The PDK used here is IHP SG13G2 with a modified .lib file: the timing, capacitance and power values were changed, while the .lef, .gds and wire RC files are unchanged. All results below are for the modified .lib, and differ from what the original PDK gives.

==> src/rtl/ram_req_pkg.sv <==
// Shared types and defaults for the RAMsim request initiator.
//   chan_state_e  : per-channel lifecycle IDLE -> REQ -> WAIT -> RSP
//   chan_result_t : completion record (timeout flag + read data) at default width
//   timer_width() : bits needed for a timeout counter that reaches cyc-1
package ram_req_pkg;

    localparam int DEF_ADDR_W      = 64;
    localparam int DEF_DATA_W      = 64;
    localparam int DEF_TIMEOUT_CYC = 1024;

    typedef enum logic [1:0] {
        IDLE = 2'd0,
        REQ  = 2'd1,
        WAIT = 2'd2,
        RSP  = 2'd3
    } chan_state_e;

    typedef struct packed {
        logic                  timeout;
        logic [DEF_DATA_W-1:0] rdata;
    } chan_result_t;

    function automatic int timer_width(input int cyc);
        return (cyc > 2) ? $clog2(cyc) : 1;
    endfunction

endpackage

==> src/rtl/ram_req_chan.sv <==
// One request channel (read or write) towards the memory model.
// Holds a single outstanding operation: latches the command, drives the
// valid/addr/data request until the model takes it, waits for the fin
// pulse (or a timeout) and then parks the result until the top releases it.
// Ports:
//   clk, rst_n         clock, asynchronous active-low reset
//   accept             command for this channel accepted this cycle
//   cmd_addr/cmd_wdata command payload latched on accept
//   xvalid/xaddr/xdata request to the model
//   xready/xfin        model handshake and completion pulse
//   rdata              model read data, valid with xfin
//   idle/busy/done     channel in IDLE / in REQ or WAIT / in RSP
//   res_timeout/res_rdata  parked result while done
//   release_rsp        result consumed by the host, return to IDLE
module ram_req_chan
    import ram_req_pkg::*;
#(
    parameter int ADDR_W      = DEF_ADDR_W,
    parameter int DATA_W      = DEF_DATA_W,
    parameter int TIMEOUT_CYC = DEF_TIMEOUT_CYC,
    parameter bit IS_WRITE    = 1'b0
) (
    input  logic              clk,
    input  logic              rst_n,
    input  logic              accept,
    input  logic [ADDR_W-1:0] cmd_addr,
    input  logic [DATA_W-1:0] cmd_wdata,
    output logic              xvalid,
    output logic [ADDR_W-1:0] xaddr,
    output logic [DATA_W-1:0] xdata,
    input  logic              xready,
    input  logic              xfin,
    input  logic [DATA_W-1:0] rdata,
    output logic              idle,
    output logic              busy,
    output logic              done,
    output logic              res_timeout,
    output logic [DATA_W-1:0] res_rdata,
    input  logic              release_rsp
);

    localparam int TW = timer_width(TIMEOUT_CYC);
    localparam logic [TW-1:0] TIMER_LAST = (TIMEOUT_CYC > 0) ? TW'(TIMEOUT_CYC - 1) : '0;

    chan_state_e       state_reg;
    logic              valid_reg;
    logic [ADDR_W-1:0] addr_reg;
    logic [DATA_W-1:0] data_reg;
    logic [DATA_W-1:0] rdata_reg;
    logic              timeout_reg;
    logic [TW-1:0]     timer_reg;
    logic              expired;
    logic [DATA_W-1:0] cap_data;

    // Write completions carry no data.
    assign cap_data = IS_WRITE ? '0 : rdata;
    // Last permitted cycle in REQ/WAIT; a fin in this same cycle still wins.
    assign expired  = (TIMEOUT_CYC != 0) && (timer_reg == TIMER_LAST);

    always_ff @(posedge clk or negedge rst_n) begin
        if (!rst_n) begin
            state_reg   <= IDLE;
            valid_reg   <= 1'b0;
            addr_reg    <= '0;
            data_reg    <= '0;
            rdata_reg   <= '0;
            timeout_reg <= 1'b0;
            timer_reg   <= '0;
        end else begin
            case (state_reg)
                IDLE: begin
                    if (accept) begin
                        addr_reg  <= cmd_addr;
                        data_reg  <= cmd_wdata;
                        timer_reg <= '0;
                        valid_reg <= 1'b1;
                        state_reg <= REQ;
                    end
                end
                REQ: begin
                    if (xready && xfin) begin
                        // Model took the request and finished in the same cycle.
                        valid_reg   <= 1'b0;
                        timeout_reg <= 1'b0;
                        rdata_reg   <= cap_data;
                        state_reg   <= RSP;
                    end else if (expired) begin
                        valid_reg   <= 1'b0;
                        timeout_reg <= 1'b1;
                        rdata_reg   <= '0;
                        state_reg   <= RSP;
                    end else if (xready) begin
                        valid_reg <= 1'b0;
                        timer_reg <= timer_reg + 1'b1;
                        state_reg <= WAIT;
                    end else begin
                        timer_reg <= timer_reg + 1'b1;
                    end
                end
                WAIT: begin
                    if (xfin) begin
                        timeout_reg <= 1'b0;
                        rdata_reg   <= cap_data;
                        state_reg   <= RSP;
                    end else if (expired) begin
                        timeout_reg <= 1'b1;
                        rdata_reg   <= '0;
                        state_reg   <= RSP;
                    end else begin
                        timer_reg <= timer_reg + 1'b1;
                    end
                end
                RSP: begin
                    if (release_rsp) begin
                        state_reg <= IDLE;
                    end
                end
                default: state_reg <= IDLE;
            endcase
        end
    end

    assign xvalid      = valid_reg;
    assign xaddr       = addr_reg;
    assign xdata       = data_reg;
    assign idle        = (state_reg == IDLE);
    assign busy        = (state_reg == REQ) || (state_reg == WAIT);
    assign done        = (state_reg == RSP);
    assign res_timeout = timeout_reg;
    assign res_rdata   = rdata_reg;

endmodule

==> src/rtl/ram_req_initiator.sv <==
// Request-side master for the RAMsim_DPI memory model.
// Splits a single host command stream into independent read and write
// channels (one outstanding op each) and merges their completions back
// into one registered response port with round-robin arbitration.
// Ports:
//   clk, rst_n                        clock, asynchronous active-low reset
//   cmd_valid/cmd_ready/cmd_write/cmd_addr/cmd_wdata   host command
//   rsp_valid/rsp_ready/rsp_write/rsp_timeout/rsp_rdata host response
//   stray_fin                         sticky: fin seen on a channel not expecting one
//   rvalid/raddr, readReady, readfin, rdata            model read channel
//   wvalid/waddr/wdata, writeReady, writefin           model write channel
module ram_req_initiator
    import ram_req_pkg::*;
#(
    parameter int ADDR_W      = DEF_ADDR_W,
    parameter int DATA_W      = DEF_DATA_W,
    parameter int TIMEOUT_CYC = DEF_TIMEOUT_CYC
) (
    input  logic              clk,
    input  logic              rst_n,
    input  logic              cmd_valid,
    output logic              cmd_ready,
    input  logic              cmd_write,
    input  logic [ADDR_W-1:0] cmd_addr,
    input  logic [DATA_W-1:0] cmd_wdata,
    output logic              rsp_valid,
    input  logic              rsp_ready,
    output logic              rsp_write,
    output logic              rsp_timeout,
    output logic [DATA_W-1:0] rsp_rdata,
    output logic              stray_fin,
    output logic              rvalid,
    output logic [ADDR_W-1:0] raddr,
    output logic              wvalid,
    output logic [ADDR_W-1:0] waddr,
    output logic [DATA_W-1:0] wdata,
    input  logic              readReady,
    input  logic              writeReady,
    input  logic              readfin,
    input  logic              writefin,
    input  logic [DATA_W-1:0] rdata
);

    logic              run_reg;
    logic              rsp_valid_reg;
    logic              rsp_write_reg;
    logic              rsp_timeout_reg;
    logic [DATA_W-1:0] rsp_rdata_reg;
    logic              prio_wr_reg;
    logic              stray_reg;

    logic              rd_idle, rd_busy, rd_done, rd_timeout;
    logic              wr_idle, wr_busy, wr_done, wr_timeout;
    logic [DATA_W-1:0] rd_rdata, wr_rdata, rd_wdata_unused;
    logic              rd_accept, wr_accept, rd_release, wr_release;
    logic              rsp_fire, slot_free, rd_elig, wr_elig, grant_rd, grant_wr;

    // run_reg keeps cmd_ready low while in reset and for the first edge after it.
    assign cmd_ready = run_reg && (cmd_write ? wr_idle : rd_idle);
    assign rd_accept = cmd_valid && cmd_ready && !cmd_write;
    assign wr_accept = cmd_valid && cmd_ready && cmd_write;

    // rsp_write_reg doubles as the owner tag of the response register; the
    // owning channel stays in RSP until the host actually takes the response.
    assign rsp_fire   = rsp_valid_reg && rsp_ready;
    assign rd_release = rsp_fire && !rsp_write_reg;
    assign wr_release = rsp_fire && rsp_write_reg;

    assign slot_free = !rsp_valid_reg || rsp_ready;
    assign rd_elig   = rd_done && !(rsp_valid_reg && !rsp_write_reg);
    assign wr_elig   = wr_done && !(rsp_valid_reg && rsp_write_reg);
    assign grant_wr  = slot_free && wr_elig && (!rd_elig || prio_wr_reg);
    assign grant_rd  = slot_free && rd_elig && (!wr_elig || !prio_wr_reg);

    ram_req_chan #(
        .ADDR_W(ADDR_W), .DATA_W(DATA_W), .TIMEOUT_CYC(TIMEOUT_CYC), .IS_WRITE(1'b0)
    ) u_rd_chan (
        .clk(clk), .rst_n(rst_n), .accept(rd_accept),
        .cmd_addr(cmd_addr), .cmd_wdata(cmd_wdata),
        .xvalid(rvalid), .xaddr(raddr), .xdata(rd_wdata_unused),
        .xready(readReady), .xfin(readfin), .rdata(rdata),
        .idle(rd_idle), .busy(rd_busy), .done(rd_done),
        .res_timeout(rd_timeout), .res_rdata(rd_rdata), .release_rsp(rd_release)
    );

    ram_req_chan #(
        .ADDR_W(ADDR_W), .DATA_W(DATA_W), .TIMEOUT_CYC(TIMEOUT_CYC), .IS_WRITE(1'b1)
    ) u_wr_chan (
        .clk(clk), .rst_n(rst_n), .accept(wr_accept),
        .cmd_addr(cmd_addr), .cmd_wdata(cmd_wdata),
        .xvalid(wvalid), .xaddr(waddr), .xdata(wdata),
        .xready(writeReady), .xfin(writefin), .rdata(rdata),
        .idle(wr_idle), .busy(wr_busy), .done(wr_done),
        .res_timeout(wr_timeout), .res_rdata(wr_rdata), .release_rsp(wr_release)
    );

    always_ff @(posedge clk or negedge rst_n) begin
        if (!rst_n) begin
            run_reg         <= 1'b0;
            rsp_valid_reg   <= 1'b0;
            rsp_write_reg   <= 1'b0;
            rsp_timeout_reg <= 1'b0;
            rsp_rdata_reg   <= '0;
            prio_wr_reg     <= 1'b1;
            stray_reg       <= 1'b0;
        end else begin
            run_reg <= 1'b1;
            if (grant_wr) begin
                rsp_valid_reg   <= 1'b1;
                rsp_write_reg   <= 1'b1;
                rsp_timeout_reg <= wr_timeout;
                rsp_rdata_reg   <= wr_rdata;
                prio_wr_reg     <= 1'b0;
            end else if (grant_rd) begin
                rsp_valid_reg   <= 1'b1;
                rsp_write_reg   <= 1'b0;
                rsp_timeout_reg <= rd_timeout;
                rsp_rdata_reg   <= rd_rdata;
                prio_wr_reg     <= 1'b1;
            end else if (rsp_fire) begin
                rsp_valid_reg <= 1'b0;
            end
            // A fin outside REQ/WAIT belongs to no live op (e.g. after a timeout).
            if ((readfin && !rd_busy) || (writefin && !wr_busy)) begin
                stray_reg <= 1'b1;
            end
        end
    end

    assign rsp_valid   = rsp_valid_reg;
    assign rsp_write   = rsp_write_reg;
    assign rsp_timeout = rsp_timeout_reg;
    assign rsp_rdata   = rsp_rdata_reg;
    assign stray_fin   = stray_reg;

endmodule

==> config.mk <==
export PLATFORM = ihp-sg13g2
export DESIGN_NAME = ram_req_initiator
export DESIGN_NICKNAME = d
export VERILOG_FILES = /design/src/rtl/ram_req_pkg.sv /design/src/rtl/ram_req_chan.sv /design/src/rtl/ram_req_initiator.sv
export SDC_FILE = /design/constraint.sdc
export NUM_CORES = 1
export LEC_CHECK = 0
export ABC_AREA = 1
export BUFFER_PORTS_ARGS = -buffer_cell sg13g2_buf_2
export CORE_ASPECT_RATIO = 0.6
export CORE_UTILIZATION = 50
export CTS_CLUSTER_SIZE = 8
export DETAILED_ROUTE_END_ITERATION = 10
export HOLD_SLACK_MARGIN = 0.05
export LIB_FILES = /design/modified/sg13g2_stdcell_typ_1p20V_25C.lib
export PLACE_DENSITY = 0.75
export SLEW_MARGIN = 20
export SYNTH_ARGS = -nofsm -noshare
export SYNTH_HDL_FRONTEND = slang
export SYNTH_SLANG_ARGS = --single-unit
==> constraint.sdc <==
create_clock -name clk -period 3 [get_ports clk]
set_input_delay 0.3 -clock clk [delete_from_list [all_inputs] [get_ports clk]]
set_output_delay 0.3 -clock clk [all_outputs]
set_load 0.05 [all_outputs]
==> ihp-sg13g2_excerpts/config.mk <==
# From ihp-sg13g2/config.mk (excerpt)
# A value set with ?= is a default, which the design's own settings replace.
export DONT_USE_CELLS += \
sg13g2_lgcp_1 \
sg13g2_sighold \
sg13g2_slgcp_1 \
sg13g2_dfrbp_2
export IO_PLACER_V ?= Metal2
export IO_PLACER_H ?= Metal3
export CORE_MARGIN ?= 17.5
export PLACE_DENSITY ?= 0.65
export MIN_ROUTING_LAYER    ?= Metal2
export MAX_ROUTING_LAYER    ?= Metal5
==> ihp-sg13g2_excerpts/tech.lef <==
# From ihp-sg13g2/lef/sg13g2_tech.lef (excerpt)
LAYER Metal1
  TYPE ROUTING ;
  DIRECTION HORIZONTAL ;
  PITCH 0.42 ;
  WIDTH 0.16 ;
END Metal1
LAYER Metal2
  TYPE ROUTING ;
  DIRECTION VERTICAL ;
  PITCH 0.48 ;
  WIDTH 0.20 ;
END Metal2
LAYER Metal3
  TYPE ROUTING ;
  DIRECTION HORIZONTAL ;
  PITCH 0.42 ;
  WIDTH 0.20 ;
END Metal3
LAYER Metal4
  TYPE ROUTING ;
  DIRECTION VERTICAL ;
  PITCH 0.48 ;
  WIDTH 0.20 ;
END Metal4
LAYER Metal5
  TYPE ROUTING ;
  DIRECTION HORIZONTAL ;
  PITCH 0.42 ;
  WIDTH 0.20 ;
END Metal5
# From ihp-sg13g2/lef/sg13g2_stdcell.lef (excerpt)
SITE CoreSite
  CLASS CORE ;
  SIZE 0.48 BY 3.78 ;
END CoreSite
==> ihp-sg13g2_excerpts/setRC.tcl <==
# From ihp-sg13g2/setRC.tcl (excerpt)
# Resistance in kohm and capacitance in pF, per um of wire. Final timing uses extracted values instead.
set_layer_rc -layer Metal2 -resistance 2.53519E-03 -capacitance 1.69121E-04
set_layer_rc -layer Metal3 -resistance 1.54329E-03 -capacitance 1.82832E-04
set_layer_rc -layer Metal4 -resistance 6.31424E-04 -capacitance 1.66454E-04
set_layer_rc -layer Metal5 -resistance 6.84051E-04 -capacitance 8.57431E-05
set_wire_rc -signal -resistance 2.07259E-03 -capacitance 1.73072E-04
set_wire_rc -clock -resistance 2.48603E-03 -capacitance 1.44812E-04
==> ihp-sg13g2_excerpts/modified/cells.lib <==
/* modified .lib: these are not the original PDK's values */
/* Excerpt of the modified library that the flow read. It holds, for a selection of cell families,
   the type with the most total area after synthesis of the first run. It also covers part of the
   worst setup path after synthesis of the first run. Some of that path's arcs have their delay
   table, with only the index points near the path's slews and loads. Of an arc's conditions, only
   those that set its delay on the path are kept. Further tables are examples, with their first few
   index points only. Everything else is left out. */
/* /design/modified/sg13g2_stdcell_typ_1p20V_25C.lib (modified) */
library (sg13g2_stdcell_typ_1p20V_25C) {
  delay_model : table_lookup;
  capacitive_load_unit (1,pf);
  leakage_power_unit : "1pW";
  time_unit : "1ns";
  voltage_unit : "1V";
  nom_voltage : 1.2;
  power_lut_template (POWER_7x7ds1) {
    variable_1 : input_transition_time;
    variable_2 : total_output_net_capacitance;
  }
  lu_table_template (TIMING_DELAY_7x7ds1) {
    variable_1 : input_net_transition;
    variable_2 : total_output_net_capacitance;
  }
  power_lut_template (passive_POWER_7x1ds1) {
    variable_1 : input_transition_time;
  }
  cell (sg13g2_a21oi_1) {
    area : 9.072;
    cell_leakage_power : 151.11;
    pin (Y) {
      direction : "output";
      function : "!((A1*A2)+B1)";
      timing () {
        related_pin : "B1";
        timing_sense : negative_unate;
        timing_type : combinational;
        when : "(A1 * !A2)";
        cell_fall (TIMING_DELAY_7x7ds1) {
          index_1 ("0.0186, 0.0966, 0.174");
          index_2 ("0.001, 0.0234");
          values ( \
            "0.0158054, 0.0527907", \
            "0.0312744, 0.0855713", \
            "0.0395061, 0.110063" \
          );
        }
      }
      internal_power () {
        related_pin : "B1";
        rise_power (POWER_7x7ds1) {
          index_1 ("0.0186, 0.0966");
          index_2 ("0.001, 0.0234, 0.039");
          values ( \
            "0.00178587, 0.00214219, 0.00210932", \
            "0.00173854, 0.00194401, 0.00198226" \
          );
        }
      }
    }
    pin (A1) {
      direction : "input";
      capacitance : 0.00226044;
    }
    pin (A2) {
      direction : "input";
      capacitance : 0.00228712;
    }
    pin (B1) {
      direction : "input";
      capacitance : 0.00215872;
    }
  }
  cell (sg13g2_buf_1) {
    area : 7.2576;
    cell_leakage_power : 198.571;
    pin (X) {
      direction : "output";
      function : "A";
      timing () {
        related_pin : "A";
        timing_sense : positive_unate;
        timing_type : combinational;
        cell_rise (TIMING_DELAY_7x7ds1) {
          index_1 ("0.0186, 0.0966, 0.174");
          index_2 ("0.001, 0.0234");
          values ( \
            "0.0377727, 0.0876394", \
            "0.0630605, 0.113413", \
            "0.0788789, 0.129792" \
          );
        }
      }
    }
    pin (A) {
      direction : "input";
      capacitance : 0.00208232;
    }
  }
  cell (sg13g2_dfrbpq_1) {
    area : 48.9888;
    cell_leakage_power : 663.671;
    pin (Q) {
      direction : "output";
      function : "IQ";
      timing () {
        related_pin : "CLK";
        timing_sense : non_unate;
        timing_type : rising_edge;
        cell_rise (TIMING_DELAY_7x7ds1) {
          index_1 ("0.0186, 0.0966");
          index_2 ("0.001, 0.0234, 0.039");
          values ( \
            "0.14537, 0.206047, 0.246331", \
            "0.180311, 0.241523, 0.281915" \
          );
        }
      }
    }
    pin (CLK) {
      direction : "input";
      capacitance : 0.00315744;
      internal_power () {
        rise_power (passive_POWER_7x1ds1) {
          index_1 ("0.0186, 0.0966, 0.174");
          values ( \
            "0.0104945, 0.0101275, 0.0101526" \
          );
        }
      }
    }
    pin (D) {
      direction : "input";
      capacitance : 0.00161837;
    }
    pin (RESET_B) {
      direction : "input";
      capacitance : 0.00579879;
    }
    ff (IQ,IQN) {
      clear : "RESET_B'";
      clocked_on : "CLK";
      next_state : "D";
    }
  }
  cell (sg13g2_inv_1) {
    area : 5.4432;
    cell_leakage_power : 85.0543;
    pin (Y) {
      direction : "output";
      function : "!(A)";
      timing () {
        related_pin : "A";
        timing_sense : negative_unate;
        timing_type : combinational;
        cell_rise (TIMING_DELAY_7x7ds1) {
          index_1 ("0.0186, 0.0966");
          index_2 ("0.001, 0.0234, 0.039");
          values ( \
            "0.0191252, 0.0789541, 0.119167", \
            "0.0370451, 0.118462, 0.160278" \
          );
        }
      }
    }
    pin (A) {
      direction : "input";
      capacitance : 0.0029248;
    }
  }
  cell (sg13g2_mux2_1) {
    area : 18.144;
    cell_leakage_power : 253.729;
    pin (X) {
      direction : "output";
      function : "(!S*A0)+(S*A1)";
      timing () {
        related_pin : "A0";
        timing_sense : positive_unate;
        timing_type : combinational;
        cell_rise (TIMING_DELAY_7x7ds1) {
          index_1 ("0.0186, 0.0966");
          index_2 ("0.001, 0.0234, 0.039");
          values ( \
            "0.0660981, 0.125182, 0.16232", \
            "0.0958103, 0.155173, 0.192392" \
          );
        }
      }
    }
    pin (A0) {
      direction : "input";
      capacitance : 0.00305861;
    }
    pin (A1) {
      direction : "input";
      capacitance : 0.00317307;
    }
    pin (S) {
      direction : "input";
      capacitance : 0.00555534;
    }
  }
  cell (sg13g2_nand2_1) {
    area : 7.2576;
    cell_leakage_power : 124.306;
    pin (Y) {
      direction : "output";
      function : "!(A*B)";
      timing () {
        related_pin : "A";
        timing_sense : negative_unate;
        timing_type : combinational;
        cell_rise (TIMING_DELAY_7x7ds1) {
          index_1 ("0.0186, 0.0966");
          index_2 ("0.001, 0.0234");
          values ( \
            "0.0229452, 0.0877289", \
            "0.0441427, 0.130808" \
          );
        }
      }
      internal_power () {
        related_pin : "B";
        rise_power (POWER_7x7ds1) {
          index_1 ("0.0186, 0.0966");
          index_2 ("0.001, 0.0234");
          values ( \
            "0.0022826, 0.00245524", \
            "0.00210409, 0.00229595" \
          );
        }
      }
    }
    pin (A) {
      direction : "input";
      capacitance : 0.00253962;
    }
    pin (B) {
      direction : "input";
      capacitance : 0.00262075;
    }
  }
  cell (sg13g2_nor2_1) {
    area : 7.2576;
    cell_leakage_power : 103.654;
    pin (Y) {
      direction : "output";
      function : "!(A+B)";
    }
    pin (A) {
      direction : "input";
      capacitance : 0.00304068;
    }
    pin (B) {
      direction : "input";
      capacitance : 0.00291906;
    }
  }
  cell (sg13g2_nor3_1) {
    area : 9.072;
    pin (Y) {
      direction : "output";
      function : "!(A+B+C)";
      timing () {
        related_pin : "B";
        timing_sense : negative_unate;
        timing_type : combinational;
        cell_rise (TIMING_DELAY_7x7ds1) {
          index_1 ("0.0186, 0.0966");
          index_2 ("0.039, 0.0648");
          values ( \
            "0.419137, 0.651108", \
            "0.449107, 0.681819" \
          );
        }
      }
    }
    pin (A) {
      direction : "input";
      capacitance : 0.00301098;
    }
    pin (B) {
      direction : "input";
      capacitance : 0.00302226;
    }
    pin (C) {
      direction : "input";
      capacitance : 0.00289876;
    }
  }
  cell (sg13g2_o21ai_1) {
    area : 9.072;
    cell_leakage_power : 110.177;
    pin (Y) {
      direction : "output";
      function : "!((A1+A2)*B1)";
      timing () {
        related_pin : "A1";
        timing_sense : negative_unate;
        timing_type : combinational;
        cell_rise (TIMING_DELAY_7x7ds1) {
          index_1 ("0.0186, 0.0966");
          index_2 ("0.001, 0.0234, 0.039");
          values ( \
            "0.0768677, 0.257171, 0.380632", \
            "0.109651, 0.294437, 0.418223" \
          );
        }
      }
    }
    pin (A1) {
      direction : "input";
      capacitance : 0.00316926;
    }
    pin (A2) {
      direction : "input";
      capacitance : 0.00314016;
    }
    pin (B1) {
      direction : "input";
      capacitance : 0.00301705;
    }
  }
  cell (sg13g2_tiehi) {
    area : 7.2576;
    cell_leakage_power : 78.3892;
    pin (L_HI) {
      direction : "output";
      function : "1";
    }
  }
  cell (sg13g2_xnor2_1) {
    area : 14.5152;
    cell_leakage_power : 171.395;
    pin (Y) {
      direction : "output";
      function : "!(A^B)";
      timing () {
        related_pin : "A";
        timing_sense : non_unate;
        timing_type : combinational;
        cell_rise (TIMING_DELAY_7x7ds1) {
          index_1 ("0.0186, 0.0966, 0.174");
          index_2 ("0.001, 0.0234");
          values ( \
            "0.0707149, 0.24234", \
            "0.106519, 0.284158", \
            "0.128761, 0.320277" \
          );
        }
      }
    }
    pin (A) {
      direction : "input";
      capacitance : 0.00607153;
    }
    pin (B) {
      direction : "input";
      capacitance : 0.00549537;
    }
  }
}
The following results are with the modified .lib, not the original.
* Word level (Yosys, flattened, before mapping)
Index checks and enable logic that the tools add are counted.
** Storage, ports and cells
- Flip-flop bits (word level) :: 418
- Bits of input ports :: 201
- Output and inout bits :: 263
- Word-level logic and storage cells :: 159
** Cells by class
- Add/sub/neg operators :: 2
- Eq/ne operators :: 20
- Multiplexer cells :: 64
- Reduce and logical (&&, ||, !) cells :: 53
** Operators with widths (count)
- 2-to-1 mux 64 bit :: 8
- one-hot mux 64 bit (2 select lines) :: 2
- 2-to-1 mux 10 bit :: 8
- one-hot mux 10 bit (3 select lines) :: 2
- 2-to-1 mux 2 bit :: 14
- 2-to-1 mux 1 bit :: 24
- adder 10 x 1 -> 10 bit (second input constant) :: 2
- == test 10 bit (second input constant) :: 2
- logical AND 1 bit :: 19
- one-hot mux 2 bit (4 select lines) :: 2
- AND reduction 4 bit :: 4
- zero test 1 bit :: 10
- nonzero test 2 bit :: 5
- nonzero test 3 bit :: 3
- == test 2 bit (second input constant) :: 4
- != test 2 x 1 -> 1 bit (second input constant) :: 4
- != test 2 bit (second input constant) :: 4
- != test 4 x 2 -> 1 bit (second input constant) :: 2
- one-hot mux 1 bit (2 select lines) :: 4
- logical OR 1 bit :: 6
- != test 3 x 2 -> 1 bit (second input constant) :: 2
- AND reduction 3 bit :: 2
- == test 2 x 1 -> 1 bit (second input constant) :: 2
- zero test 2 bit :: 2
- AND reduction 2 bit :: 2

* Logic depth before layout (Yosys ltp)
Gate-level depths: netlist of the first run.
- Depth after elaboration :: 8
- Depth in mapped cells :: 14

* Modules after synthesis
Synthesis of the first run repeated with hierarchy kept, for this count alone.
** Unflattened totals
- Cell total of the unflattened synthesis :: 1520
- Area total of the unflattened synthesis :: 35240.4 sq um
** By module, submodules not included
- ram_req_chan at u_rd_chan :: instances 1, cells an instance 601, area each 14679.7 sq um, sequential area each 10091.7 sq um
- ram_req_chan at u_wr_chan :: instances 1, cells an instance 527, area each 14201.3 sq um, sequential area each 10091.7 sq um
- ram_req_initiator :: instances 1, cells an instance 392, area each 6359.5 sq um, sequential area each 3429.2 sq um

* Least setup slack after synthesis of the first run
Ideal clock, no wire load.
- Path type :: input to output
- From :: in cmd_write
- To :: out cmd_ready
- Arrival :: 894 ps
- Data required time :: 2700 ps
- Path slack :: 1806 ps
- Cell stages on the path :: 3
- Buffers on the path :: 0
- Path through :: inv_1 -> a21oi_1 -> nor3_1
** Between the ends
- Longest elaborated chain between the ends :: 2
** Ends and longest elaborated chain
- from (decl) :: line ram_req_initiator.sv:23 : input logic cmd_write,
- 2-to-1 mux 1 bit :: line ram_req_initiator.sv:59 : assign cmd_ready = run_reg && (cmd_write ? wr_idle : rd_idle);
- logical AND 1 bit :: line ram_req_initiator.sv:59
- to (decl) :: line ram_req_initiator.sv:22 : output logic cmd_ready,
Every way passes these cells.

* Final worst setup path of the first run
- From :: reg u_wr_chan.timer_reg[0]
- To :: reg u_wr_chan.rdata_reg[45] (netlist: u_wr_chan.res_rdata[45])
** Between the ends
- Longest elaborated chain between the ends :: 4
** Ends and longest elaborated chain
- from (decl) :: line ram_req_chan.sv:51 : logic [TW-1:0] timer_reg;
- from (signal assigned) :: line ram_req_chan.sv:94 : timer_reg <= timer_reg + 1'b1;
- from (signal assigned) :: line ram_req_chan.sv:97 : timer_reg <= timer_reg + 1'b1;
- from (signal assigned) :: line ram_req_chan.sv:110 : timer_reg <= timer_reg + 1'b1;
- == test 10 bit (*) :: line ram_req_chan.sv:58 : assign expired = (TIMEOUT_CYC != 0) && (timer_reg == TIMER_LAST);
- 2-to-1 mux 64 bit (*)
- 2-to-1 mux 64 bit, on equally long branches
- one-hot mux 64 bit (2 select lines) (*)
- to (signal assigned) :: line ram_req_chan.sv:85 : rdata_reg <= cap_data;
- to (signal assigned) :: line ram_req_chan.sv:103 : rdata_reg <= cap_data;
- to (decl) :: line ram_req_chan.sv:49 : logic [DATA_W-1:0] rdata_reg;
Mark *: on every way between the ends. The rest lies on a longest branch, timed or not.
A chain may end at the register's enable or synchronous reset.

* Cells and area after synthesis of the first run, for the excerpt's cell types
** Instances and area
- dfrbpq_1 :: count 418, total area 20477.3 sq um
- a21oi_1 :: count 243, total area 2204.5 sq um
- nand2_1 :: count 249, total area 1807.1 sq um
- o21ai_1 :: count 196, total area 1778.1 sq um
- nor2_1 :: count 227, total area 1647.5 sq um
- inv_1 :: count 258, total area 1404.3 sq um
- mux2_1 :: count 64, total area 1161.2 sq um
- buf_1 :: count 65, total area 471.7 sq um
- nor3_1 :: count 6, total area 54.4 sq um
- xnor2_1 :: count 2, total area 29.0 sq um
- tiehi :: count 1, total area 7.3 sq um
- types not in the excerpt (20) :: count 382, total area 4748.2 sq um
- total :: count 2111, total area 35790.8 sq um

* Cell delays on the worst setup path before layout of the first run
Ideal clock, no wire load.
** Launch
- Path type :: input to output
- Arrival at the input port :: 0.3000 ns
** Arcs
- inv_1 :: timing arc A -> Y, edge in and out fall -> rise, input transition 0.0000 ns, output load 0.0074 pF, cell delay 0.0306 ns
- a21oi_1 :: timing arc B1 -> Y, edge in and out rise -> fall, input transition 0.0321 ns, output load 0.0087 pF, cell delay 0.0322 ns
- nor3_1 :: timing arc B -> Y, edge in and out fall -> rise, input transition 0.0525 ns, output load 0.0500 pF, cell delay 0.5312 ns
** At the end point
- Arrival :: 0.8940 ns
- Data required time :: 2.7000 ns
- Path slack :: 1.8060 ns

The following results are with the modified .lib, not the original.
==> results.cfg, run 1 <==
[sta]
worstMarginPinSlew_ns = 0.514
rsz0062_at_grt = false
finalCritPeriodShare_pct = 58.5
final_hold_viol_count = 0
fin_crit_ns = 1.76
finalSetupViolations = 0
whs_ns = 0.243
drv_fanout = 0
timing.fmax_mhz = 569
fin_skew_ns = 0.00699
slew_viol_final = 0
slew_headroom_pct = 79.5
setup_tns_ns = 0
fin_ws_ns = 1.24

[worst_hold_path]
min_to = u_rd_chan.xaddr[58]
min_path_type = in2reg
min_path_cells = 3
hold_start = cmd_addr[58]

[grt]
grt-ovfl-total = 0
antenna_found_initial = 0
grt_pass1_vias = 17000
grt_use_total_pct = 11.2
grt_pass1_wl_um = 123000
grt_max_degree = 9

[yosys]
yosysWarnings = 1
synth-main-ff-cell = dfrbpq_1
synth_top_area_cell = dfrbpq_1
syn-cell-area_sq_um = 35800
syn_avg_cell_area_sq_um = 17.0
yosysUniqueCellTypes = 31
ys_seq_area_share_pct = 57.2
synth_cells = 2111
synth_top_area_share_pct = 57.2
synthTopCellsByArea = dfrbpq_1 57%, a21oi_1 6.2%, a21oi_2 5.2%, nand2_1 5.0%, o21ai_1 5.0%
synth_nets = 2312
ys_ff_latch = 418

[placement]
dp_slack_ns = 1.20
place_area_sq_um = 40200
port_buffers = 463
dpl.hpwl_um = 66200
place_congestion = 0.523

[floorplanning]
core_area_sq_um = 70400
pin_count = 464
die-area_sq_um = 92100
initial_core_util_pct = 50.8
die_x_um = 380
fp.dieH_um = 242
row_count = 54
nWellTaps = 0

[drt]
drc = 0
routedWlPerCell_um = 29.7
ant_nets = 0
viasPerCell = 6.01
wl_um = 81800
vias = 16500
firstDrtPassIters = 5
initialDrtViolationCount = 1079

[setup_path]
end_kind = flop
worstPathMaxFanout = 8
r2r-start = u_wr_chan.timer_reg[0]
arrival_ns = 1.84
r2r_cells = 8
critPathLaunchType = flop
r2r-end = u_wr_chan.res_rdata[45]
critical_path_class = reg2reg
ff2ff_setup_slack_ns = 1.24
critical_path_required_ns = 3.09

[cts]
postCtsHoldBufs = 0
clockRootBuffer = buf_16
h-tree-depth = 3
cts_setup_buffers = 0
cts_tree = built
clock_latency_ns = 0.20
clockBufferDepth = 3
numCtsBuffers = 62
clk_pin_slew_ns = 0.02
clkSinkCount = 418
cts-resized-gates = 0

[pwr]
powerDensity_nw_per_um2 = 610
power.leakage_nw = 2790
ir_drop_mv = 13.5

[final_layout]
num-nets-final = 2950
final_common_cell = buf_2
n_antenna_cell = 0
drive_above_1_share_pct = 24.7
syn_to_final_growth_pct = 20.5
final_area_sq_um = 43100
layout_common_cells = 463 x buf_2, 418 x dfrbpq_1, 258 x inv_1

[flow_run]
drv_cap = 0

[status]
status = finished clean
==> cell families (layout without fill, tap and decap cells) <==
kind of cell / Yosys count / in the layout / synth area share [%]
other: 1 / 1 / 0.0203
AND/OR/NAND/NOR: 648 / 648 / 14.2
multiplexers: 64 / 64 / 3.24
AO/OA/AOI/OAI: 572 / 572 / 16.5
flip-flops: 418 / 418 / 57.2
buffers and inverters: 406 / 1046 / 8.70
XOR/XNOR: 2 / 2 / 0.0811
==> through the flow <==
stage | power [mW] | utilization [%] | std cells
finish | 26.3 | 61.2 | 2751
CTS | 26.4 | 61.2 | 2751
global placement | 20.1 | 57.0 | 2685
global route | 27.5 | 61.2 | 2751
detailed placement | 20.4 | 57.0 | 2685
floorplan | 17.4 | - | 2111
==> cell usage after synthesis (6+ instances only) <==
cell      number
dfrbpq_1     418
inv_1        258
nand2_1      249
a21oi_1      243
nor2_1       227
o21ai_1      196
a21oi_2      129
nor2b_1      128
buf_1         65
mux2_1        64
buf_2         45
buf_4         22
nand3_1       11
buf_16         9
nand2b_1       7
nand2b_2       7
nor3_1         6
==> layout make-up <==
class	count	area, sq um
inverter	262	1440
sequential	418	20500
fill	3548	27300
tie	1	7.26
timing repair buffer	718	6060
clock buffer	65	2950
clock inverter	1	18.1
multi-input combinational	1286	12200
==> worst max path at each step <==
stage | from | end | slack (ns) | cells past startpoint
finish | u_wr_chan.timer_reg[0] | u_wr_chan.res_rdata[45] | 1.24 | 8
global route | u_wr_chan.timer_reg[1] | u_wr_chan.res_rdata[45] | 1.02 | 8
CTS | u_wr_chan.timer_reg[0] | u_wr_chan.res_rdata[45] | 1.21 | 8
detailed placement | u_wr_chan.timer_reg[0] | u_wr_chan.res_rdata[45] | 1.20 | 8
global placement | cmd_valid | u_wr_chan.xdata[63] | 1.25 | 8
floorplan | cmd_write | cmd_ready | 1.81 | 3
==> power by group <==
part	internal, mW	total (mW)	switching (mW)
clock	4.20	5.89	1.69
combinational	3.19	9.36	6.17
sequential	10.2	11.1	0.910
total	17.5	26.3	8.77
==> metal layers <==
layer / track usage, % / vias to the layer above / wire length (um)
Metal3: 16.3 / 438 / 32200
Metal5: 0 / - / 4
Metal1: - / 8354 / -
Metal2: 29.4 / 7741 / 46500
Metal4: 0.335 / 2 / 3090
==> critical path, cell delays in order, from the launching register on <==
cell,delay (ns)
dfrbpq_1,0.20
nand3_1,0.20
nor3_2,0.18
nand4_1,0.28
a21oi_1,0.28
buf_1,0.17
buf_1,0.14
buf_1,0.14
nor2b_1,0.06
Note: power is estimated with default switching activity, not from simulation.
==> run 2: changes to the inputs <==
--- a/config.mk
+++ b/config.mk
@@ -5,7 +5,7 @@
 export SDC_FILE = /design/constraint.sdc
 export NUM_CORES = 1
 export LEC_CHECK = 0
-export ABC_AREA = 1
+export ABC_AREA = 0
 export BUFFER_PORTS_ARGS = -buffer_cell sg13g2_buf_2
 export CORE_ASPECT_RATIO = 0.6
 export CORE_UTILIZATION = 50
@@ -13,7 +13,7 @@
 export DETAILED_ROUTE_END_ITERATION = 10
 export HOLD_SLACK_MARGIN = 0.05
 export LIB_FILES = /design/modified/sg13g2_stdcell_typ_1p20V_25C.lib
-export PLACE_DENSITY = 0.75
+export PLACE_DENSITY = 0.77
 export SLEW_MARGIN = 20
 export SYNTH_ARGS = -nofsm -noshare
 export SYNTH_HDL_FRONTEND = slang
==> constraint.sdc (replaced) <==
create_clock -name clk -period 1.8 [get_ports clk]
set_input_delay 0.18 -clock clk [delete_from_list [all_inputs] [get_ports clk]]
set_output_delay 0.18 -clock clk [all_outputs]
set_load 0.05 [all_outputs]
The following results are with the modified .lib, not the original.
==> run 2 against run 1 <==
Against the previous run:
- sequential share of layout area is 5.9 points higher
- non-clock buffer count shrank 80
- hold slack got worse by 0.12 ns
- core utilization up 2.5 points
- sequential cell count did not move
- synthesized cell count is 44% lower
- die area down 13%
- power is 54% higher
- worst setup slack lost 0.84 ns
- highest routed layer is now Metal4
- clock-buffer cell count stayed put
==> results.cfg, run 2 <==
[setup_path]
critPathTopFamily = simple AND/OR/NAND/NOR gates
arrival_ns = 1.49
crit_slowest_cell = nor2_1
cp_num_buf_inv = 2
r2r_cells = 7
slowest_delay_ns = 0.39
ff2ff_setup_slack_ns = 0.40
r2r-start = u_rd_chan.state_reg[0]
critPathLaunchType = flop
cp-endpoint = u_rd_chan.res_rdata[4]
critical_path_required_ns = 1.89
worstPathMaxFanout = 8
critical_path_class = reg2reg
cp-startpoint = u_rd_chan.state_reg[0]
end_kind = flop
r2r-end = u_rd_chan.res_rdata[4]
cp_cell_sequence = nor2b_2, a21oi_1, nor2_1, buf_2, buf_1, and2_1, a21o_1
critical_path_cell_count = 7

[grt]
grt_pass1_vias = 12300
antenna_found_initial = 0
grt_max_degree = 9
grt-ovfl-total = 0
grt_use_total_pct = 10.4
grt_pass1_wl_um = 96000

[cts]
cts_setup_buffers = 0
h-tree-depth = 3
clockBufferDepth = 3
clkSinkCount = 418
numCtsBuffers = 62
cts_tree = built
clk_pin_slew_ns = 0.02
cts-resized-gates = 0
postCtsHoldBufs = 0
clockRootBuffer = buf_16
clock_latency_ns = 0.20

[drt]
ant_nets = 0
drc = 0
viasPerCell = 6.19
wl_metal3_um = 27100
wl_um = 65200
vias = 11200
routedWlPerCell_um = 36.1
firstDrtPassIters = 4
initialDrtViolationCount = 525
dr_wl_metal4_um = 821
drt-metal2-wl_um = 37300

[sta]
slew_headroom_pct = 80.0
finalCritPeriodShare_pct = 77.6
fin_skew_ns = 0.00670
finalSetupViolations = 0
rsz0062_at_grt = false
drv_fanout = 0
slew_viol_final = 0
setup_tns_ns = 0
final_hold_viol_count = 0
worstMarginPinSlew_ns = 0.500
fin_crit_ns = 1.40
timing.fmax_mhz = 716

[yosys]
synth.most_common_cell = dfrbpq_1
synth_top_area_cell = dfrbpq_1
synth_xor_area_share_pct = 0.381
syn-cell-area_sq_um = 30500
yosysWarnings = 1
synth-compound-area-share_pct = 4.24
synth_nets = 1374
synthMuxAreaShare_pct = 19.1
synth-main-ff-cell = dfrbpq_1
synth_cells = 1173
synth_simple_gate_area_share_pct = 6.65
synth_top_area_share_pct = 67.1
ys_seq_area_share_pct = 67.1
yosysUniqueCellTypes = 32
synth_comb_area_leader = multiplexers
syn_avg_cell_area_sq_um = 26.0
ys_ff_latch = 418
synthTopCellsByArea = dfrbpq_1 67%, mux2_1 19%, a21o_1 3.0%, nor2b_1 2.0%, and2_1 1.9%
synthTopCellsByCount = 418 x dfrbpq_1, 322 x mux2_1, 72 x a21o_1, 66 x nor2b_1, 63 x and2_1

[pwr]
power.leakage_nw = 2330
powerDensity_nw_per_um2 = 1060
ir_drop_mv = 12.6

[final_layout]
drive_above_1_share_pct = 31.0
num-nets-final = 2004
final_common_cell = buf_2
syn_to_final_growth_pct = 25.7
final_area_sq_um = 38400
n_antenna_cell = 0
layout_common_cells = 482 x buf_2, 418 x dfrbpq_1, 322 x mux2_1

[placement]
dpl.hpwl_um = 52300
place_congestion = 0.553
place_area_sq_um = 35400
port_buffers = 463

[floorplanning]
die_x_um = 354
fp.dieH_um = 226
pin_count = 464
initial_core_util_pct = 50.7
die-area_sq_um = 80100
nWellTaps = 0
core_area_sq_um = 60100
row_count = 50

[flow_run]
drv_cap = 0

[status]
status = finished clean

[worst_hold_path]
min_path_type = in2reg
==> run 2: cell types whose count changed after synthesis, moves of 71 or more <==
cell     delta
a21oi_1   -229
nor2_1    -207
a21o_1     +71
a21oi_2   -129
mux2_1    +258
o21ai_1   -174
nand2_1   -224
inv_1     -243
==> run 2: worst min-delay path by stage <==
stage,startpoint,end,slack (ns),depth (start not counted)
floorplan,u_wr_chan.res_timeout,u_wr_chan.res_timeout,0.22,2
global placement,u_wr_chan.res_timeout,u_wr_chan.res_timeout,0.25,2
detailed placement,u_wr_chan.res_timeout,u_wr_chan.res_timeout,0.24,2
CTS,writefin,u_wr_chan.res_timeout,0.09,2
global route,writefin,u_wr_chan.res_timeout,0.09,2
finish,writefin,u_wr_chan.res_timeout,0.13,2
==> run 2: logic make-up (layout without fill, tap and decap cells) <==
family,count (synthesis),count (layout)
AOI/OAI and AO/OA,113,113
xor gates and xnor gates,8,8
buffers and inverters,87,719
DFF,418,418
muxes,322,322
other,1,1
and+or+nand+nor,224,224
==> run 2: cell type report <==
class / count / area [sq um]
Clock buffer: 65 / 2950
Inverter: 15 / 81.6
Clock inverter: 1 / 18.1
Timing Repair Buffer: 638 / 5540
Fill cell: 2695 / 21800
Multi-Input combinational cell: 667 / 9280
Tie cell: 1 / 7.26
Sequential cell: 418 / 20500
==> run 2: metrics by stage <==
| step | power (mW) | hold WS, ns | worst slack, ns | instances | utilization [%] |
|---|---|---|---|---|---|
| 4_1_cts | 40.8 | 0.0886 | 0.362 | 1805 | 63.8 |
| 3_3_place_gp | 30.7 | 0.246 | 0.473 | 1739 | 58.8 |
| 5_1_grt | 41.9 | 0.0929 | 0.241 | 1805 | 63.8 |
| 3_5_place_dp | 31.0 | 0.245 | 0.380 | 1739 | 58.8 |
| 2_1_floorplan | 26.5 | 0.220 | 0.581 | 1173 | - |
| 6_report | 40.7 | 0.126 | 0.403 | 1805 | 63.8 |
==> run 2: power breakdown <==
part / switching [mW] / internal, mW
sequential: 1.29 / 16.7
combinational: 7.64 / 5.25
clock: 2.74 / 7.01
==> run 2: per-layer routing <==
layer	share of wire, %	GRT usage [%]	vias up
Metal1	-	-	5659
Metal2	57	26.7	5384
Metal3	42	15.9	133
Metal4	1.3	0	0
Metal5	0	0	-
==> run 3: changes to the inputs <==
==> constraint.sdc (replaced) <==
create_clock -name clk -period 1.4 [get_ports clk]
set_input_delay 0.14 -clock clk [delete_from_list [all_inputs] [get_ports clk]]
set_output_delay 0.14 -clock clk [all_outputs]
set_load 0.05 [all_outputs]
The following results are with the modified .lib, not the original.
==> run 3 against run 2 <==
Against the previous run:
- cell count grew 0.50%
- power up 29%
- largest power group unchanged
- clock skew decreased by 0.0029 ns
- clock-buffer cell count unchanged
==> results.cfg, run 3 (same netlist as run 2, synthesis figures left out) <==
[setup_path]
r2r-start = u_wr_chan.state_reg[1]
end_kind = flop
arrival_ns = 1.29
critical_path_class = reg2reg
crit_slowest_cell = or4_1
cp-startpoint = u_wr_chan.state_reg[1]
worstPathMaxFanout = 8
cp_cell_sequence = xor2_1, a22oi_1, or4_1, o21ai_1, o21ai_1
critPathLaunchType = flop
critical_path_required_ns = 1.48
slowest_delay_ns = 0.28
cp_common_cell = o21ai_1

[cts]
clkSinkCount = 418
clockRootBuffer = buf_16
h-tree-depth = 3
clock_latency_ns = 0.20
numCtsBuffers = 62
cts_setup_buffers = 0
cts_tree = built
cts-resized-gates = 0
clockBufferDepth = 3
clk_pin_slew_ns = 0.02

[grt]
grt_max_degree = 9
grt-ovfl-total = 0
grt_pass1_wl_um = 95500
grt_pass1_vias = 12200
antenna_found_initial = 0
grt_use_total_pct = 10.3

[placement]
port_buffers = 463
place_congestion = 0.555
dpl.hpwl_um = 52400
dp_slack_ns = 0.141

[pwr]
clkPwrFrac_pct = 23.9
intPower_mw = 37.5
power.leakage_nw = 2320
switching_share_pct = 28.5
ir_drop_mv = 24.0
power_frac_seq_pct = 44.2
power.total_mw = 52.4
power.share.combinational_pct = 32.0
powerDensity_nw_per_um2 = 1360
p_sw_mw = 14.9

[sta]
fin_skew_ns = 0.00385
slew_viol_final = 0
worstMarginPinSlew_ns = 0.292
finalSetupViolations = 0
final_hold_viol_count = 0
rsz0062_at_grt = false
fin_crit_ns = 1.21
slew_headroom_pct = 88.4
fin_ws_ns = 0.193
setup_tns_ns = 0
timing.fmax_mhz = 829
drv_fanout = 0
finalCritPeriodShare_pct = 86.2

[floorplanning]
nWellTaps = 0
initial_core_util_pct = 50.7
row_count = 50
die_x_um = 354
core_area_sq_um = 60100
die-area_sq_um = 80100
pin_count = 464
fp.dieH_um = 226

[final_layout]
n_antenna_cell = 0
fin_util_pct = 64.2
layout_common_cells = 485 x buf_2, 418 x dfrbpq_1, 322 x mux2_1
syn_to_final_growth_pct = 26.5
final_common_cell = buf_2
fillers = 2692
num-nets-final = 2013
drive_above_1_share_pct = 31.8

[drt]
viasPerCell = 6.12
ant_nets = 0
initialDrtViolationCount = 472
wl_um = 64900
routedWlPerCell_um = 35.8
firstDrtPassIters = 4
vias = 11100
drc = 0

[worst_hold_path]
hold_start = rsp_ready
min_path_type = in2reg

[flow_run]
drv_cap = 0

[status]
status = finished clean
## run 3: final cells by class
type                       instances  area (sq um)  area share (%)
sequential                       418         20500            53.0
inverter                          15          81.6           0.211
tie                                1          7.26          0.0188
timing repair buffer             647          5790            15.0
multi-input combinational        667          9280            24.0
clock buffer                      65          2950            7.64
clock inverter                     1          18.1          0.0470
## run 3: critical path, delay by kind of cell, from the launching register on
kind	cells	cell delay (ns)
flip-flops	1	0.24
AO/OA/AOI/OAI	3	0.37
XOR/XNOR	1	0.20
AND/OR/NAND/NOR	1	0.28
## run 3: path summary, 6_finish.rpt
check,end,cells past startpoint,slack [ns]
max,u_wr_chan.timer_reg[8],5,0.19
min,rsp_valid,2,0.1
max reg2reg,u_wr_chan.timer_reg[8],5,0.19
min reg2reg,u_wr_chan.res_timeout,2,0.25
max in group asynchronous,rsp_rdata[44],4,0.71
min in group asynchronous,rsp_rdata[26],1,0.19
## run 3: through the flow
step | cell area [sq um] | instances | hold WS [ns]
6_report | 38600 | 1814 | 0.0978
3_3_place_gp | 35600 | 1747 | 0.242
4_1_cts | 38600 | 1814 | 0.0626
2_1_floorplan | 30500 | 1173 | 0.198
3_5_place_dp | 35600 | 1747 | 0.247
5_1_grt | 38600 | 1814 | 0.0575
## run 3: what timing repair did
item | in CTS | in global routing
hold buffers | 1 | 0
hold endpoints to repair | 1 | 0
endpoints found under the setup margin | 0 | 0
## run 3: power groups by stage
stage               Clock (mW)  Combinational, mW  Sequential [mW]
floorplan                    0               5.77             28.3
global placement             0               16.6             23.1
detailed placement           0               16.8             23.3
CTS                       12.6               16.9             23.2
global route              13.0               17.6             23.6
finish                    12.5               16.8             23.2
## run 3: per-layer routing
layer	routed length [um]	vias to the layer above	GRT usage, %
Metal1	-	5687	-
Metal5	0	-	0
Metal3	27400	117	16.0
Metal2	36500	5289	26.4
Metal4	984	0	0
